## src/rtl/xm23_pkg.sv

```systemverilog
// Shared types and constants for the XM23 data-RAM port arbiter.
package xm23_pkg;

    typedef enum logic [1:0] {
        ARB_CPU   = 2'd0,
        ARB_BOOST = 2'd1,
        ARB_LOCK  = 2'd2
    } arb_state_t;

    localparam logic OWNER_CPU = 1'b0;
    localparam logic OWNER_DBG = 1'b1;

    typedef struct packed {
        logic        we;
        logic [15:0] addr;
        logic [15:0] wdata;
    } mem_req_t;

endpackage

```

## src/rtl/rd_owner_pipe.sv

```systemverilog
// Read-owner tracking: carries a valid/owner tag alongside each read through
// the RAM latency, then captures mem_q into the owning port's read-data register.
module rd_owner_pipe
    import xm23_pkg::*;
#(
    parameter int unsigned READ_LATENCY = 1
) (
    input  logic        clk,
    input  logic        rst_n,
    input  logic        push_valid,
    input  logic        push_owner,
    input  logic [15:0] mem_q,
    output logic        cpu_rvalid,
    output logic [15:0] cpu_rdata,
    output logic        dbg_rvalid,
    output logic [15:0] dbg_rdata
);

    logic [READ_LATENCY-1:0] valid_q, valid_d;
    logic [READ_LATENCY-1:0] owner_q, owner_d;
    logic                    cpu_rvalid_q, cpu_rvalid_d;
    logic                    dbg_rvalid_q, dbg_rvalid_d;
    logic [15:0]             cpu_rdata_q, cpu_rdata_d;
    logic [15:0]             dbg_rdata_q, dbg_rdata_d;
    logic                    tail_valid;
    logic                    tail_owner;

    // Advance the owner/valid tags one stage per cycle.
    always_comb begin
        valid_d    = '0;
        owner_d    = '0;
        valid_d[0] = push_valid;
        owner_d[0] = push_owner;
        for (int unsigned i = 1; i < READ_LATENCY; i++) begin
            valid_d[i] = valid_q[i-1];
            owner_d[i] = owner_q[i-1];
        end
    end

    // At the tail, steer mem_q to the owner; the other port keeps its data.
    always_comb begin
        tail_valid   = valid_q[READ_LATENCY-1];
        tail_owner   = owner_q[READ_LATENCY-1];
        cpu_rvalid_d = tail_valid & (tail_owner == OWNER_CPU);
        dbg_rvalid_d = tail_valid & (tail_owner == OWNER_DBG);
        cpu_rdata_d  = cpu_rvalid_d ? mem_q : cpu_rdata_q;
        dbg_rdata_d  = dbg_rvalid_d ? mem_q : dbg_rdata_q;
    end

    // Tag pipeline and read-data registers; reset drops any in-flight read.
    always_ff @(posedge clk) begin
        if (!rst_n) begin
            valid_q      <= '0;
            owner_q      <= '0;
            cpu_rvalid_q <= 1'b0;
            dbg_rvalid_q <= 1'b0;
            cpu_rdata_q  <= '0;
            dbg_rdata_q  <= '0;
        end else begin
            valid_q      <= valid_d;
            owner_q      <= owner_d;
            cpu_rvalid_q <= cpu_rvalid_d;
            dbg_rvalid_q <= dbg_rvalid_d;
            cpu_rdata_q  <= cpu_rdata_d;
            dbg_rdata_q  <= dbg_rdata_d;
        end
    end

    assign cpu_rvalid = cpu_rvalid_q;
    assign cpu_rdata  = cpu_rdata_q;
    assign dbg_rvalid = dbg_rvalid_q;
    assign dbg_rdata  = dbg_rdata_q;

endmodule

```

## src/rtl/dram_port_arbiter.sv

```systemverilog
// Shares the single d_ram port between the CPU memory stage and the debug
// port. CPU has priority; a starvation counter boosts the debug port for one
// grant, and dbg_lock gives the debug port exclusive ownership.
module dram_port_arbiter
    import xm23_pkg::*;
#(
    parameter int unsigned READ_LATENCY = 1,
    parameter int unsigned DBG_MAX_WAIT = 8
) (
    input  logic        clk,
    input  logic        rst_n,
    input  logic        cpu_req,
    input  logic        cpu_we,
    input  logic [15:0] cpu_addr,
    input  logic [15:0] cpu_wdata,
    output logic        cpu_gnt,
    output logic        cpu_stall,
    output logic        cpu_rvalid,
    output logic [15:0] cpu_rdata,
    input  logic        dbg_req,
    input  logic        dbg_we,
    input  logic [15:0] dbg_addr,
    input  logic [15:0] dbg_wdata,
    input  logic        dbg_lock,
    output logic        dbg_gnt,
    output logic        dbg_rvalid,
    output logic [15:0] dbg_rdata,
    output logic        locked,
    output logic [14:0] mem_addr,
    output logic [15:0] mem_wdata,
    output logic        mem_wren,
    input  logic [15:0] mem_q
);

    localparam int unsigned WAIT_W =
        ($clog2(DBG_MAX_WAIT + 1) > 4) ? $clog2(DBG_MAX_WAIT + 1) : 4;
    localparam logic [WAIT_W-1:0] WAIT_LIMIT = WAIT_W'(DBG_MAX_WAIT - 1);

    arb_state_t        state_q, state_d;
    logic [WAIT_W-1:0] wait_cnt_q, wait_cnt_d;
    logic [14:0]       mem_addr_q, mem_addr_d;
    logic [15:0]       mem_wdata_q, mem_wdata_d;
    mem_req_t          cpu_rq, dbg_rq, sel_rq;
    logic              dbg_refused;
    logic              unused_addr_lsb;

    // Per-cycle grant decision from the registered state; nothing granted in reset.
    always_comb begin
        cpu_gnt = 1'b0;
        dbg_gnt = 1'b0;
        if (rst_n) begin
            case (state_q)
                ARB_CPU: begin
                    cpu_gnt = cpu_req;
                    dbg_gnt = dbg_req & ~cpu_req;
                end
                ARB_BOOST: begin
                    dbg_gnt = dbg_req;
                    cpu_gnt = cpu_req & ~dbg_req;
                end
                ARB_LOCK: begin
                    dbg_gnt = dbg_req;
                end
                default: ;
            endcase
        end
    end

    // Drive the RAM from the winner; address/data hold when nobody is granted.
    always_comb begin
        cpu_rq      = '{we: cpu_we, addr: cpu_addr, wdata: cpu_wdata};
        dbg_rq      = '{we: dbg_we, addr: dbg_addr, wdata: dbg_wdata};
        sel_rq      = dbg_gnt ? dbg_rq : cpu_rq;
        mem_addr_d  = mem_addr_q;
        mem_wdata_d = mem_wdata_q;
        mem_wren    = 1'b0;
        if (cpu_gnt | dbg_gnt) begin
            mem_addr_d  = sel_rq.addr[15:1];
            mem_wdata_d = sel_rq.wdata;
            mem_wren    = sel_rq.we;
        end
    end

    assign unused_addr_lsb = sel_rq.addr[0];
    assign mem_addr        = mem_addr_d;
    assign mem_wdata       = mem_wdata_d;
    assign cpu_stall       = rst_n & cpu_req & ~cpu_gnt;
    assign locked          = (state_q == ARB_LOCK);
    assign dbg_refused     = dbg_req & ~dbg_gnt;

    // Starvation counter and next-state selection; lock overrides boost.
    always_comb begin
        wait_cnt_d = '0;
        if (dbg_refused) begin
            wait_cnt_d = (wait_cnt_q == '1) ? wait_cnt_q : wait_cnt_q + 1'b1;
        end

        state_d = state_q;
        if (dbg_lock) begin
            state_d = ARB_LOCK;
        end else begin
            case (state_q)
                ARB_CPU: begin
                    if (dbg_refused && (wait_cnt_q == WAIT_LIMIT)) begin
                        state_d = ARB_BOOST;
                    end
                end
                ARB_BOOST: begin
                    if (dbg_gnt || !dbg_req) begin
                        state_d = ARB_CPU;
                    end
                end
                ARB_LOCK: state_d = ARB_CPU;
                default:  state_d = ARB_CPU;
            endcase
        end
    end

    // Arbiter state, starvation counter and held RAM address/data.
    always_ff @(posedge clk) begin
        if (!rst_n) begin
            state_q     <= ARB_CPU;
            wait_cnt_q  <= '0;
            mem_addr_q  <= '0;
            mem_wdata_q <= '0;
        end else begin
            state_q     <= state_d;
            wait_cnt_q  <= wait_cnt_d;
            mem_addr_q  <= mem_addr_d;
            mem_wdata_q <= mem_wdata_d;
        end
    end

    rd_owner_pipe #(
        .READ_LATENCY (READ_LATENCY)
    ) u_rd_owner_pipe (
        .clk        (clk),
        .rst_n      (rst_n),
        .push_valid ((cpu_gnt | dbg_gnt) & ~sel_rq.we),
        .push_owner (dbg_gnt ? OWNER_DBG : OWNER_CPU),
        .mem_q      (mem_q),
        .cpu_rvalid (cpu_rvalid),
        .cpu_rdata  (cpu_rdata),
        .dbg_rvalid (dbg_rvalid),
        .dbg_rdata  (dbg_rdata)
    );

endmodule

```

## config.mk

```make
export PLATFORM = ihp-sg13g2
export DESIGN_NAME = dram_port_arbiter
export DESIGN_NICKNAME = d
export VERILOG_FILES = /design/src/rtl/xm23_pkg.sv /design/src/rtl/rd_owner_pipe.sv /design/src/rtl/dram_port_arbiter.sv
export SDC_FILE = /design/constraint.sdc
export NUM_CORES = 1
export LEC_CHECK = 0
export CORE_MARGIN = 17
export CORE_UTILIZATION = 65
export CTS_BUF_LIST = sg13g2_buf_8
export DETAILED_ROUTE_END_ITERATION = 10
export DONT_BUFFER_PORTS = 1
export PLACE_DENSITY = 0.85
export RECOVER_POWER = 100
export SLEW_MARGIN = 10
export SYNTH_ARGS = -nofsm -noshare
export SYNTH_HDL_FRONTEND = slang
export SYNTH_SLANG_ARGS = --single-unit
```

## constraint.sdc

```tcl
create_clock -name clk -period 2.15 [get_ports clk]
set_clock_uncertainty 0.05 [all_clocks]
set_input_delay 0.1075 -clock clk [delete_from_list [all_inputs] [get_ports clk]]
set_output_delay 0.1075 -clock clk [all_outputs]
set_load 0.02 [all_outputs]
```

## ihp-sg13g2_excerpts/config.mk

```make
# Some lines of ihp-sg13g2/config.mk
# The design's config.mk overrides what is set with ?=.
export DONT_USE_CELLS += \
sg13g2_lgcp_1 \
sg13g2_sighold \
sg13g2_slgcp_1 \
sg13g2_dfrbp_2
export IO_PLACER_V ?= Metal2
export IO_PLACER_H ?= Metal3
export CORE_MARGIN ?= 17.5
export PLACE_DENSITY ?= 0.65
export MIN_ROUTING_LAYER    ?= Metal2
export MAX_ROUTING_LAYER    ?= Metal5
```

## ihp-sg13g2_excerpts/tech.lef

```lef
# Some lines of ihp-sg13g2/lef/sg13g2_tech.lef
LAYER Metal1
  TYPE ROUTING ;
  DIRECTION HORIZONTAL ;
  PITCH 0.42 ;
  WIDTH 0.16 ;
END Metal1
LAYER Metal2
  TYPE ROUTING ;
  DIRECTION VERTICAL ;
  PITCH 0.48 ;
  WIDTH 0.20 ;
END Metal2
LAYER Metal3
  TYPE ROUTING ;
  DIRECTION HORIZONTAL ;
  PITCH 0.42 ;
  WIDTH 0.20 ;
END Metal3
LAYER Metal4
  TYPE ROUTING ;
  DIRECTION VERTICAL ;
  PITCH 0.48 ;
  WIDTH 0.20 ;
END Metal4
LAYER Metal5
  TYPE ROUTING ;
  DIRECTION HORIZONTAL ;
  PITCH 0.42 ;
  WIDTH 0.20 ;
END Metal5
# Some lines of ihp-sg13g2/lef/sg13g2_stdcell.lef
SITE CoreSite
  CLASS CORE ;
  SIZE 0.48 BY 3.78 ;
END CoreSite
```

## ihp-sg13g2_excerpts/setRC.tcl

```tcl
# Some lines of ihp-sg13g2/setRC.tcl
# kohm/um and pF/um, for estimates until the routed wires are extracted.
set_layer_rc -layer Metal2 -resistance 2.53519E-03 -capacitance 1.69121E-04
set_layer_rc -layer Metal3 -resistance 1.54329E-03 -capacitance 1.82832E-04
set_layer_rc -layer Metal4 -resistance 6.31424E-04 -capacitance 1.66454E-04
set_layer_rc -layer Metal5 -resistance 6.84051E-04 -capacitance 8.57431E-05
set_wire_rc -signal -resistance 2.07259E-03 -capacitance 1.73072E-04
set_wire_rc -clock -resistance 2.48603E-03 -capacitance 1.44812E-04
```

## ihp-sg13g2_excerpts/cells.lib

```liberty
/* Excerpt of the cell library that the flow read, with its values unchanged. It holds, for a
   selection of cell families, the type with the most total area after synthesis (run 1). It also
   covers part of the worst setup path after synthesis (run 1). Some of that path's arcs have their
   delay table, in full. The other tables are samples, cut to their first index points. Everything
   else is left out. */
/* ihp-sg13g2/lib/sg13g2_stdcell_typ_1p20V_25C.lib */
library (sg13g2_stdcell_typ_1p20V_25C) {
  delay_model : table_lookup;
  capacitive_load_unit (1,pf);
  leakage_power_unit : "1pW";
  time_unit : "1ns";
  voltage_unit : "1V";
  input_threshold_pct_fall : 50;
  input_threshold_pct_rise : 50;
  nom_temperature : 25;
  nom_voltage : 1.2;
  output_threshold_pct_fall : 50;
  output_threshold_pct_rise : 50;
  slew_lower_threshold_pct_fall : 20;
  slew_lower_threshold_pct_rise : 20;
  slew_upper_threshold_pct_fall : 80;
  slew_upper_threshold_pct_rise : 80;
  operating_conditions (sg13g2_stdcell_typ_1p20V_25C) {
    process : 1;
    temperature : 25;
    voltage : 1.2;
  }
  power_lut_template (POWER_7x7ds1) {
    variable_1 : input_transition_time;
    variable_2 : total_output_net_capacitance;
  }
  lu_table_template (TIMING_DELAY_7x7ds1) {
    variable_1 : input_net_transition;
    variable_2 : total_output_net_capacitance;
  }
  power_lut_template (passive_POWER_7x1ds1) {
    variable_1 : input_transition_time;
  }
  cell (sg13g2_and3_1) {
    area : 12.7008;
    cell_leakage_power : 146.662;
    pin (X) {
      direction : "output";
      function : "(A*B*C)";
      timing () {
        related_pin : "B";
        timing_sense : positive_unate;
        timing_type : combinational;
        cell_fall (TIMING_DELAY_7x7ds1) {
          index_1 ("0.0186, 0.0966, 0.174, 0.3294, 0.6408, 1.263, 2.5074");
          index_2 ("0.001, 0.0234, 0.039, 0.0648, 0.108, 0.18, 0.3");
          values ( \
            "0.0656577, 0.1233, 0.158554, 0.216025, 0.312122, 0.472035, 0.738394", \
            "0.102498, 0.161188, 0.196473, 0.254147, 0.350312, 0.510173, 0.776378", \
            "0.126763, 0.187159, 0.222501, 0.280332, 0.376346, 0.536444, 0.802641", \
            "0.161503, 0.22569, 0.261164, 0.319097, 0.415339, 0.575236, 0.841622", \
            "0.20901, 0.28044, 0.316142, 0.374215, 0.47055, 0.62985, 0.896479", \
            "0.266823, 0.351106, 0.388785, 0.446504, 0.542639, 0.702145, 0.968107", \
            "0.333945, 0.437544, 0.479415, 0.539161, 0.636429, 0.795597, 1.06211" \
          );
        }
      }
    }
    pin (A) {
      direction : "input";
      capacitance : 0.00253572;
    }
    pin (B) {
      direction : "input";
      capacitance : 0.00251441;
    }
    pin (C) {
      direction : "input";
      capacitance : 0.00252248;
    }
  }
  cell (sg13g2_dfrbpq_1) {
    area : 48.9888;
    cell_leakage_power : 510.516;
    pin (Q) {
      direction : "output";
      function : "IQ";
      timing () {
        related_pin : "CLK";
        timing_sense : non_unate;
        timing_type : rising_edge;
        cell_rise (TIMING_DELAY_7x7ds1) {
          index_1 ("0.0186, 0.0966, 0.174, 0.3294, 0.6408, 1.263, 2.5074");
          index_2 ("0.001, 0.0234, 0.039, 0.0648, 0.108, 0.18, 0.3");
          values ( \
            "0.156312, 0.221556, 0.264872, 0.336742, 0.456284, 0.655461, 0.98727", \
            "0.193883, 0.259702, 0.303134, 0.374646, 0.494267, 0.693571, 1.02603", \
            "0.219552, 0.28525, 0.328671, 0.400172, 0.519756, 0.718981, 1.05283", \
            "0.258003, 0.323679, 0.367198, 0.438686, 0.558207, 0.75734, 1.0894", \
            "0.313349, 0.378983, 0.422406, 0.494019, 0.613563, 0.812697, 1.14462", \
            "0.389671, 0.455303, 0.498808, 0.570266, 0.689911, 0.889149, 1.22102", \
            "0.492522, 0.55849, 0.601935, 0.673454, 0.793027, 0.992345, 1.32417" \
          );
        }
      }
    }
    pin (CLK) {
      direction : "input";
      capacitance : 0.00276968;
      internal_power () {
        rise_power (passive_POWER_7x1ds1) {
          index_1 ("0.0186, 0.0966, 0.174");
          values ( \
            "0.0110468, 0.0106605, 0.0106869" \
          );
        }
      }
    }
    pin (D) {
      direction : "input";
      capacitance : 0.00141962;
    }
    pin (RESET_B) {
      direction : "input";
      capacitance : 0.00508666;
    }
    ff (IQ,IQN) {
      clear : "RESET_B'";
      clocked_on : "CLK";
      next_state : "D";
    }
  }
  cell (sg13g2_nand3_1) {
    area : 9.072;
    cell_leakage_power : 87.1848;
    pin (Y) {
      direction : "output";
      function : "!(A*B*C)";
    }
    pin (A) {
      direction : "input";
      capacitance : 0.00287977;
    }
    pin (B) {
      direction : "input";
      capacitance : 0.00300949;
    }
    pin (C) {
      direction : "input";
      capacitance : 0.00297917;
    }
  }
  cell (sg13g2_nor2_1) {
    area : 7.2576;
    cell_leakage_power : 82.9235;
    pin (Y) {
      direction : "output";
      function : "!(A+B)";
      internal_power () {
        related_pin : "B";
        rise_power (POWER_7x7ds1) {
          index_1 ("0.0186, 0.0966");
          index_2 ("0.001, 0.0234, 0.039");
          values ( \
            "0.00214703, 0.00254861, 0.00255102", \
            "0.00206685, 0.00230515, 0.00233929" \
          );
        }
      }
    }
    pin (A) {
      direction : "input";
      capacitance : 0.00304068;
    }
    pin (B) {
      direction : "input";
      capacitance : 0.00291906;
    }
  }
}
```

==> Cells and area after synthesis (run 1), for the excerpt's cell types <==
{ "synth_cell_usage": {"columns": ["lib_cell", "count", "area_um2"], "rows": [
  ["dfrbpq_1", 73, 3576.2],
  ["nor2_1", 69, 500.8],
  ["nand3_1", 47, 426.4],
  ["and3_1", 30, 381.0],
  ["types not in the excerpt (22)", 198, 2309.7],
  ["all cells", 417, 7194.1]
]} }

==> Cell delays on the worst setup path before layout (run 1) <==
No wires, ideal clock.
{ "synth_path_start": {"kind": "register to output", "launch_clk_at_ns": 0.0000} }
{ "synth_path_arcs": {"columns": ["lib_cell", "arc", "edge_in_out", "input_slew_ns", "fanout", "output_load_pF", "arc_delay_ns", "t_out_ns"], "rows": [
  ["dfrbpq_1", "CLK to Q", "rise to rise", 0.0000, 7, 0.0196, 0.2013, 0.2013],
  ["nand2b_1", "A_N to Y", "rise to rise", 0.0884, 2, 0.0063, 0.0976, 0.2989],
  ["mux2_2", "A0 to X", "rise to rise", 0.0403, 1, 0.0087, 0.1136, 0.4126],
  ["buf_8", "A to X", "rise to rise", 0.0401, 4, 0.0195, 0.0736, 0.4861],
  ["buf_4", "A to X", "rise to rise", 0.0243, 10, 0.0310, 0.0984, 0.5846],
  ["nand3_1", "C to Y", "rise to fall", 0.0478, 1, 0.0025, 0.0758, 0.6604],
  ["and3_1", "B to X", "fall to fall", 0.0610, 2, 0.0088, 0.1060, 0.7664],
  ["nor2_1", "A to Y", "fall to rise", 0.0396, 1, 0.0200, 0.1611, 0.9275]
]} }
{ "synth_path_end": {"arrival_ns": 0.9275, "t_required_ns": 1.9925, "path_slack_ns": 1.0650} }

==> results of run 1 <==
## through the flow
step	instances	total power [mW]	utilization, %	cell area [um^2]
6_report	541	3.21	75.9	8100
3_3_place_gp	495	2.26	70.6	7540
5_1_grt	541	3.32	75.9	8100
4_1_cts	539	3.24	77.8	8310
2_1_floorplan	489	2.23	-	7720
3_5_place_dp	495	2.27	70.6	7540
## cell usage in the layout, fill, tap and decap left out
master         netlist  routed
a21oi_1             23      23
and2_1              20      20
and3_1              30      30
buf_1               13      43
buf_2                6       1
buf_8               11      17
dfrbpq_1            73      73
dlygate4sd3_1        0      20
inv_1                4      11
mux2_1              17      17
mux2_2               1       1
nand2_1             19      20
nand2_2              2       1
nand2b_1             3       3
nand3_1             47      47
nand3b_1             1       1
nor2_1              69      70
nor2b_1              2       2
nor3_1               3      29
nor3_2              28       2
nor4_1               0       1
o21ai_1             34      34
or2_1                1       1
tiehi                1      73
xnor2_1              1       1
## where the power goes
group | total (mW) | switching [mW] | internal (mW)
Clock | 0.940 | 0.356 | 0.584
Sequential | 1.95 | 0.0310 | 1.92
Combinational | 0.314 | 0.204 | 0.110
Total | 3.21 | 0.591 | 2.62
## what timing repair did
item,CTS,global route
setup endpoints to repair,0,0
hold buffers,20,0
hold endpoints to repair,36,0
## sequential cells by signal (all words and copies together), names as in the netlist
name	flops
mem_addr_q	15
mem_wdata_q	16
state_q	2
u_rd_owner_pipe.cpu_rdata	16
u_rd_owner_pipe.cpu_rvalid	1
u_rd_owner_pipe.dbg_rdata	16
u_rd_owner_pipe.dbg_rvalid	1
u_rd_owner_pipe.owner_q	1
u_rd_owner_pipe.tail_valid	1
wait_cnt_q	4
## cells in the mapped netlist (2+ instances only)
master	instances	area (um^2)
nor2_1	69	501
mux2_1	17	308
buf_8	11	259
nor2b_1	2	18.1
nor3_2	28	457
buf_2	6	54.4
inv_1	4	21.8
buf_1	13	94.3
nand2_1	19	138
nand2b_1	3	27.2
and2_1	20	181
o21ai_1	34	308
nand3_1	47	426
buf_4	6	87.1
nand2_2	2	21.8
nor3_1	3	27.2
a21oi_1	23	209
dfrbpq_1	73	3580
and3_1	30	381
## cell families (layout without fill, tap and decap cells)
kind of cell | after synthesis | in the layout | synth area share [%]
AOI/OAI and AO/OA | 57 | 57 | 7.19
xor gates and xnor gates | 1 | 1 | 0.202
buffers and inverters | 40 | 92 | 7.19
DFF | 73 | 73 | 49.7
muxes | 18 | 18 | 4.56
other | 1 | 73 | 0.101
and+or+nand+nor | 227 | 227 | 31.0
## area by class of cell
| type | count | area (um^2) |
|---|---|---|
| flip-flops and latches | 73 | 3580 |
| multi-input cells | 303 | 2890 |
| fillers | 469 | 2580 |
| repair buffers | 64 | 648 |
| tie cells | 73 | 530 |
| clock buffers | 17 | 401 |
| clock inverters | 7 | 38.1 |
| inverters | 4 | 21.8 |
## worst paths after layout
kind / start / end / cells past startpoint
max: state_q[0] / mem_addr[0] / 7
min: mem_q[7] / u_rd_owner_pipe.cpu_rdata[7] / 2
max reg2reg: state_q[0] / u_rd_owner_pipe.tail_valid / 6
min reg2reg: wait_cnt_q[2] / wait_cnt_q[2] / 2
## per-layer routing
metal   global-route usage [%]  part of all wire (%)  vias to the layer above
Metal5                       0                     0                        -
Metal4                       0                   3.5                        0
Metal3                    15.0                    41                      104
Metal2                    28.9                    55                     1482
Metal1                       -                     -                     1651
==> impl_metrics.ini, run 1 <==
[place]
dp_slack_ns = 0.498
portBuffers = 0
dp_hpwl_mm = 11.8
place.gp.congestion = 0.576

[detailed_routing]
ant_nets = 0
vias = 3237
via_per_inst = 5.98
drc = 0
drt-initial-drc-count = 133
wl_mm = 14.8
metal3WireLength_mm = 6.09
wl_per_cell_um = 27.3
wl_metal4_um = 519
drt_pass1_iterations = 4
wl_metal2_mm = 8.18

[floorplanning]
fp.dieArea_mm2 = 0.0194
die_x_um = 139
start_util_pct = 67.4
chipHeight_um = 139
core_area_mm2 = 0.0107
num_rows = 27
io_pins = 157
nWellTaps = 0

[yosys]
synth-main-ff-cell = dfrbpq_1
ys_warn_count = 1
syn_inst = 417
syn_area_per_cell_um2 = 17.3
synth_seq_area_share_pct = 49.7
netlist_area_mm2 = 0.00719
synth-seq-cells = 73
yosys.cell_types.count = 26

[critical_path]
crit_required_ns = 1.99
worstPathArrival_ns = 1.73
critPathKind = register to primary output
end_kind = primary output
slowest_delay_ns = 0.33
crit_family = simple AND/OR/NAND/NOR gates
timing.critical_path.buf_inv = 2
path_cells = nand2b_1 > o21ai_1 > buf_1 > buf_2 > o21ai_1 > and3_1 > nor2_1
crit_path_start_kind = register
r2r_slack_ns = 0.37
cp_slowest_cell = o21ai_1
critPathMostFrequentCell = o21ai_1
cp_max_fo = 8

[final_layout]
drive_above_1_share_pct = 4.07
syn_to_final_growth_pct = 12.6
diodes = 0
finalNetCount = 623

[clocking]
clkLatencyLatePin_ns = 0.22
path_clk_slew_ns = 0.03
tritoncts = built
post-cts-setup-buffer-count = 0
clockBufferDepth = 2
cts_resized = 0
cts_buffers = 17
clock-sinks = 73
cts_root_buf = buf_8
htreeDepth = 4

[global_route]
antenna_found_initial = 0
grt.overflow.total = 0
grt_usage_pct = 10.5
grt_pass1_vias = 3269
grt_start_max_net_pins = 19
grt_pass1_wl_mm = 22.6

[timing]
worst_pin_slew_ns = 0.387
holdWs_ns = 0.0378
drv_fanout = 1
layout_setup_ws_ns = 0.259
slew_headroom_pct = 84.6
rsz0062_at_grt = false
hold_violations = 0
fin_setup_tns_ns = 0
drv_slew = 0
fmax_ghz = 0.529
fin_crit_sh_pct = 88.0
setup_viol = 0
fin_crit_ns = 1.89

[min_path]
holdCritPathClass = primary input to register

[power]
peakVddDrop_mv = 8.09
leakagePower_nw = 207
pwr_density_cell_mw_per_mm2 = 396

[status]
run_status = finished with violations
violations = max-fanout violations

[flow_run]
timing.max_cap.violations = 0
Power figures use the tool's default switching activity.
==> inputs of run 2 (changes only) <==
GPL_TIMING_DRIVEN = 0   (was default)
PLACE_DENSITY = 0.87   (was 0.85)
==> impl_metrics.ini, run 2 (synthesized netlist as in run 1, its figures left out) <==
[place]
place_area_mm2 = 0.00795
portBuffers = 0
place.gp.congestion = 0.600
dp_hpwl_mm = 12.8
dp_cells = 521

[final_layout]
drive_above_1_share_pct = 6.56
nFillCells = 454
fin_util_pct = 78.6
design_area_mm2 = 0.00840
regArea_mm2 = 0.00358
syn_to_final_growth_pct = 16.7
fin_cells = 564
final_cell_mix = 73 x dfrbpq_1, 73 x tiehi, 70 x nor2_1
finalNetCount = 646
multi_input_area_mm2 = 0.00295
diodes = 0

[critical_path]
slowest_delay_ns = 0.23
r2r_cells = 8
end_kind = primary output
timing.critical_path.buf_inv = 4
crit_path_start_kind = register
cp_max_fo = 8
critPathMostFrequentCell = buf_1
crit_family = buffers and inverters
r2r_slack_ns = 0.39
worstPathArrival_ns = 1.70
critPathKind = register to primary output
crit_required_ns = 1.99
cp_slowest_cell = dfrbpq_1
path_cells = o21ai_1 > and2_1 > buf_1 > buf_1 > buf_1 > buf_1 > nor2_1 > nor2_1
reg2reg_to = u_rd_owner_pipe.cpu_rdata[9]
worstReg2RegStart = u_rd_owner_pipe.owner_q

[detailed_routing]
via_per_inst = 6.02
drc = 0
wl_per_cell_um = 29.0
wl_mm = 16.3
vias = 3398
drt-initial-drc-count = 224
ant_nets = 0
drt_pass1_iterations = 4

[clocking]
htreeDepth = 4
cts_buffers = 17
post-cts-setup-buffer-count = 0
clock-sinks = 73
tritoncts = built
cts_resized = 0
path_clk_slew_ns = 0.03
cts_root_buf = buf_8
clkLatencyLatePin_ns = 0.22
cts_hold_buffers = 19
clockBufferDepth = 2

[global_route]
antenna_found_initial = 0
grt_usage_pct = 11.7
grt_pass1_wl_mm = 24.9
grt_pass1_vias = 3497
grt.overflow.total = 0
grt_start_max_net_pins = 17

[timing]
slew_headroom_pct = 87.5
drv_fanout = 1
hold_violations = 0
fmax_ghz = 0.538
setup_viol = 0
worst_pin_slew_ns = 0.313
drv_slew = 0
fin_crit_ns = 1.86
fin_crit_sh_pct = 86.5
fin_setup_tns_ns = 0
rsz0062_at_grt = false

[power]
leakagePower_nw = 194
power_mw = 3.25
peakVddDrop_mv = 3.40
pwr_density_cell_mw_per_mm2 = 387

[min_path]
worstHoldEndpoint = u_rd_owner_pipe.cpu_rdata[4]
hp-start = rst_n
hold_path_depth = 2
holdCritPathClass = primary input to register

[floorplanning]
core_area_mm2 = 0.0107
start_util_pct = 67.4
nWellTaps = 0
die_x_um = 139
chipHeight_um = 139
fp.dieArea_mm2 = 0.0194
io_pins = 157
num_rows = 27

[flow_run]
timing.max_cap.violations = 0

[status]
violations = max-fanout violations
run_status = finished with violations
## run 2: layout make-up
cell class                      instances  share of cell area, %
Buffer                                 36                   4.00
Clock buffer                           17                   4.78
Clock inverter                          7                  0.454
Inverter                                4                  0.259
Multi-Input combinational cell        303                   35.2
Sequential cell                        73                   42.6
Tie cell                               73                   6.31
Timing Repair Buffer                   51                   6.46
## run 2: power by group
group | total, mW | internal, mW | switching [mW]
Combinational | 0.346 | 0.124 | 0.222
Sequential | 1.95 | 1.92 | 0.0297
Clock | 0.950 | 0.584 | 0.366
## run 2: worst max path at each step
stage | endpoint | cells after the start | from | slack (ns)
global route | mem_wdata[0] | 9 | state_q[0] | 0.10
global placement | mem_wdata[11] | 7 | state_q[0] | 0.95
CTS | mem_wdata[0] | 8 | state_q[1] | 0.25
finish | mem_wdata[13] | 8 | state_q[1] | 0.29
detailed placement | mem_wdata[0] | 9 | state_q[0] | 0.52
floorplan | mem_wdata[1] | 7 | state_q[0] | 1.07
## run 2: metrics by stage
step | hold slack, ns | setup slack (ns)
final | 0.0219 | 0.290
after global routing | 0.0144 | 0.103
after CTS | 0.0178 | 0.252
after detailed placement | 0.119 | 0.522
after global placement | 0.118 | 0.950
after floorplan | 0.116 | 1.07
## run 2: layer usage
layer	routed length [um]	track usage (%)	share of wire, %	vias to the layer above
Metal1	-	-	-	1694
Metal2	8610	30.8	53	1566
Metal3	7110	17.7	44	132
Metal4	597	0	3.7	6
Metal5	25	0	0.15	-
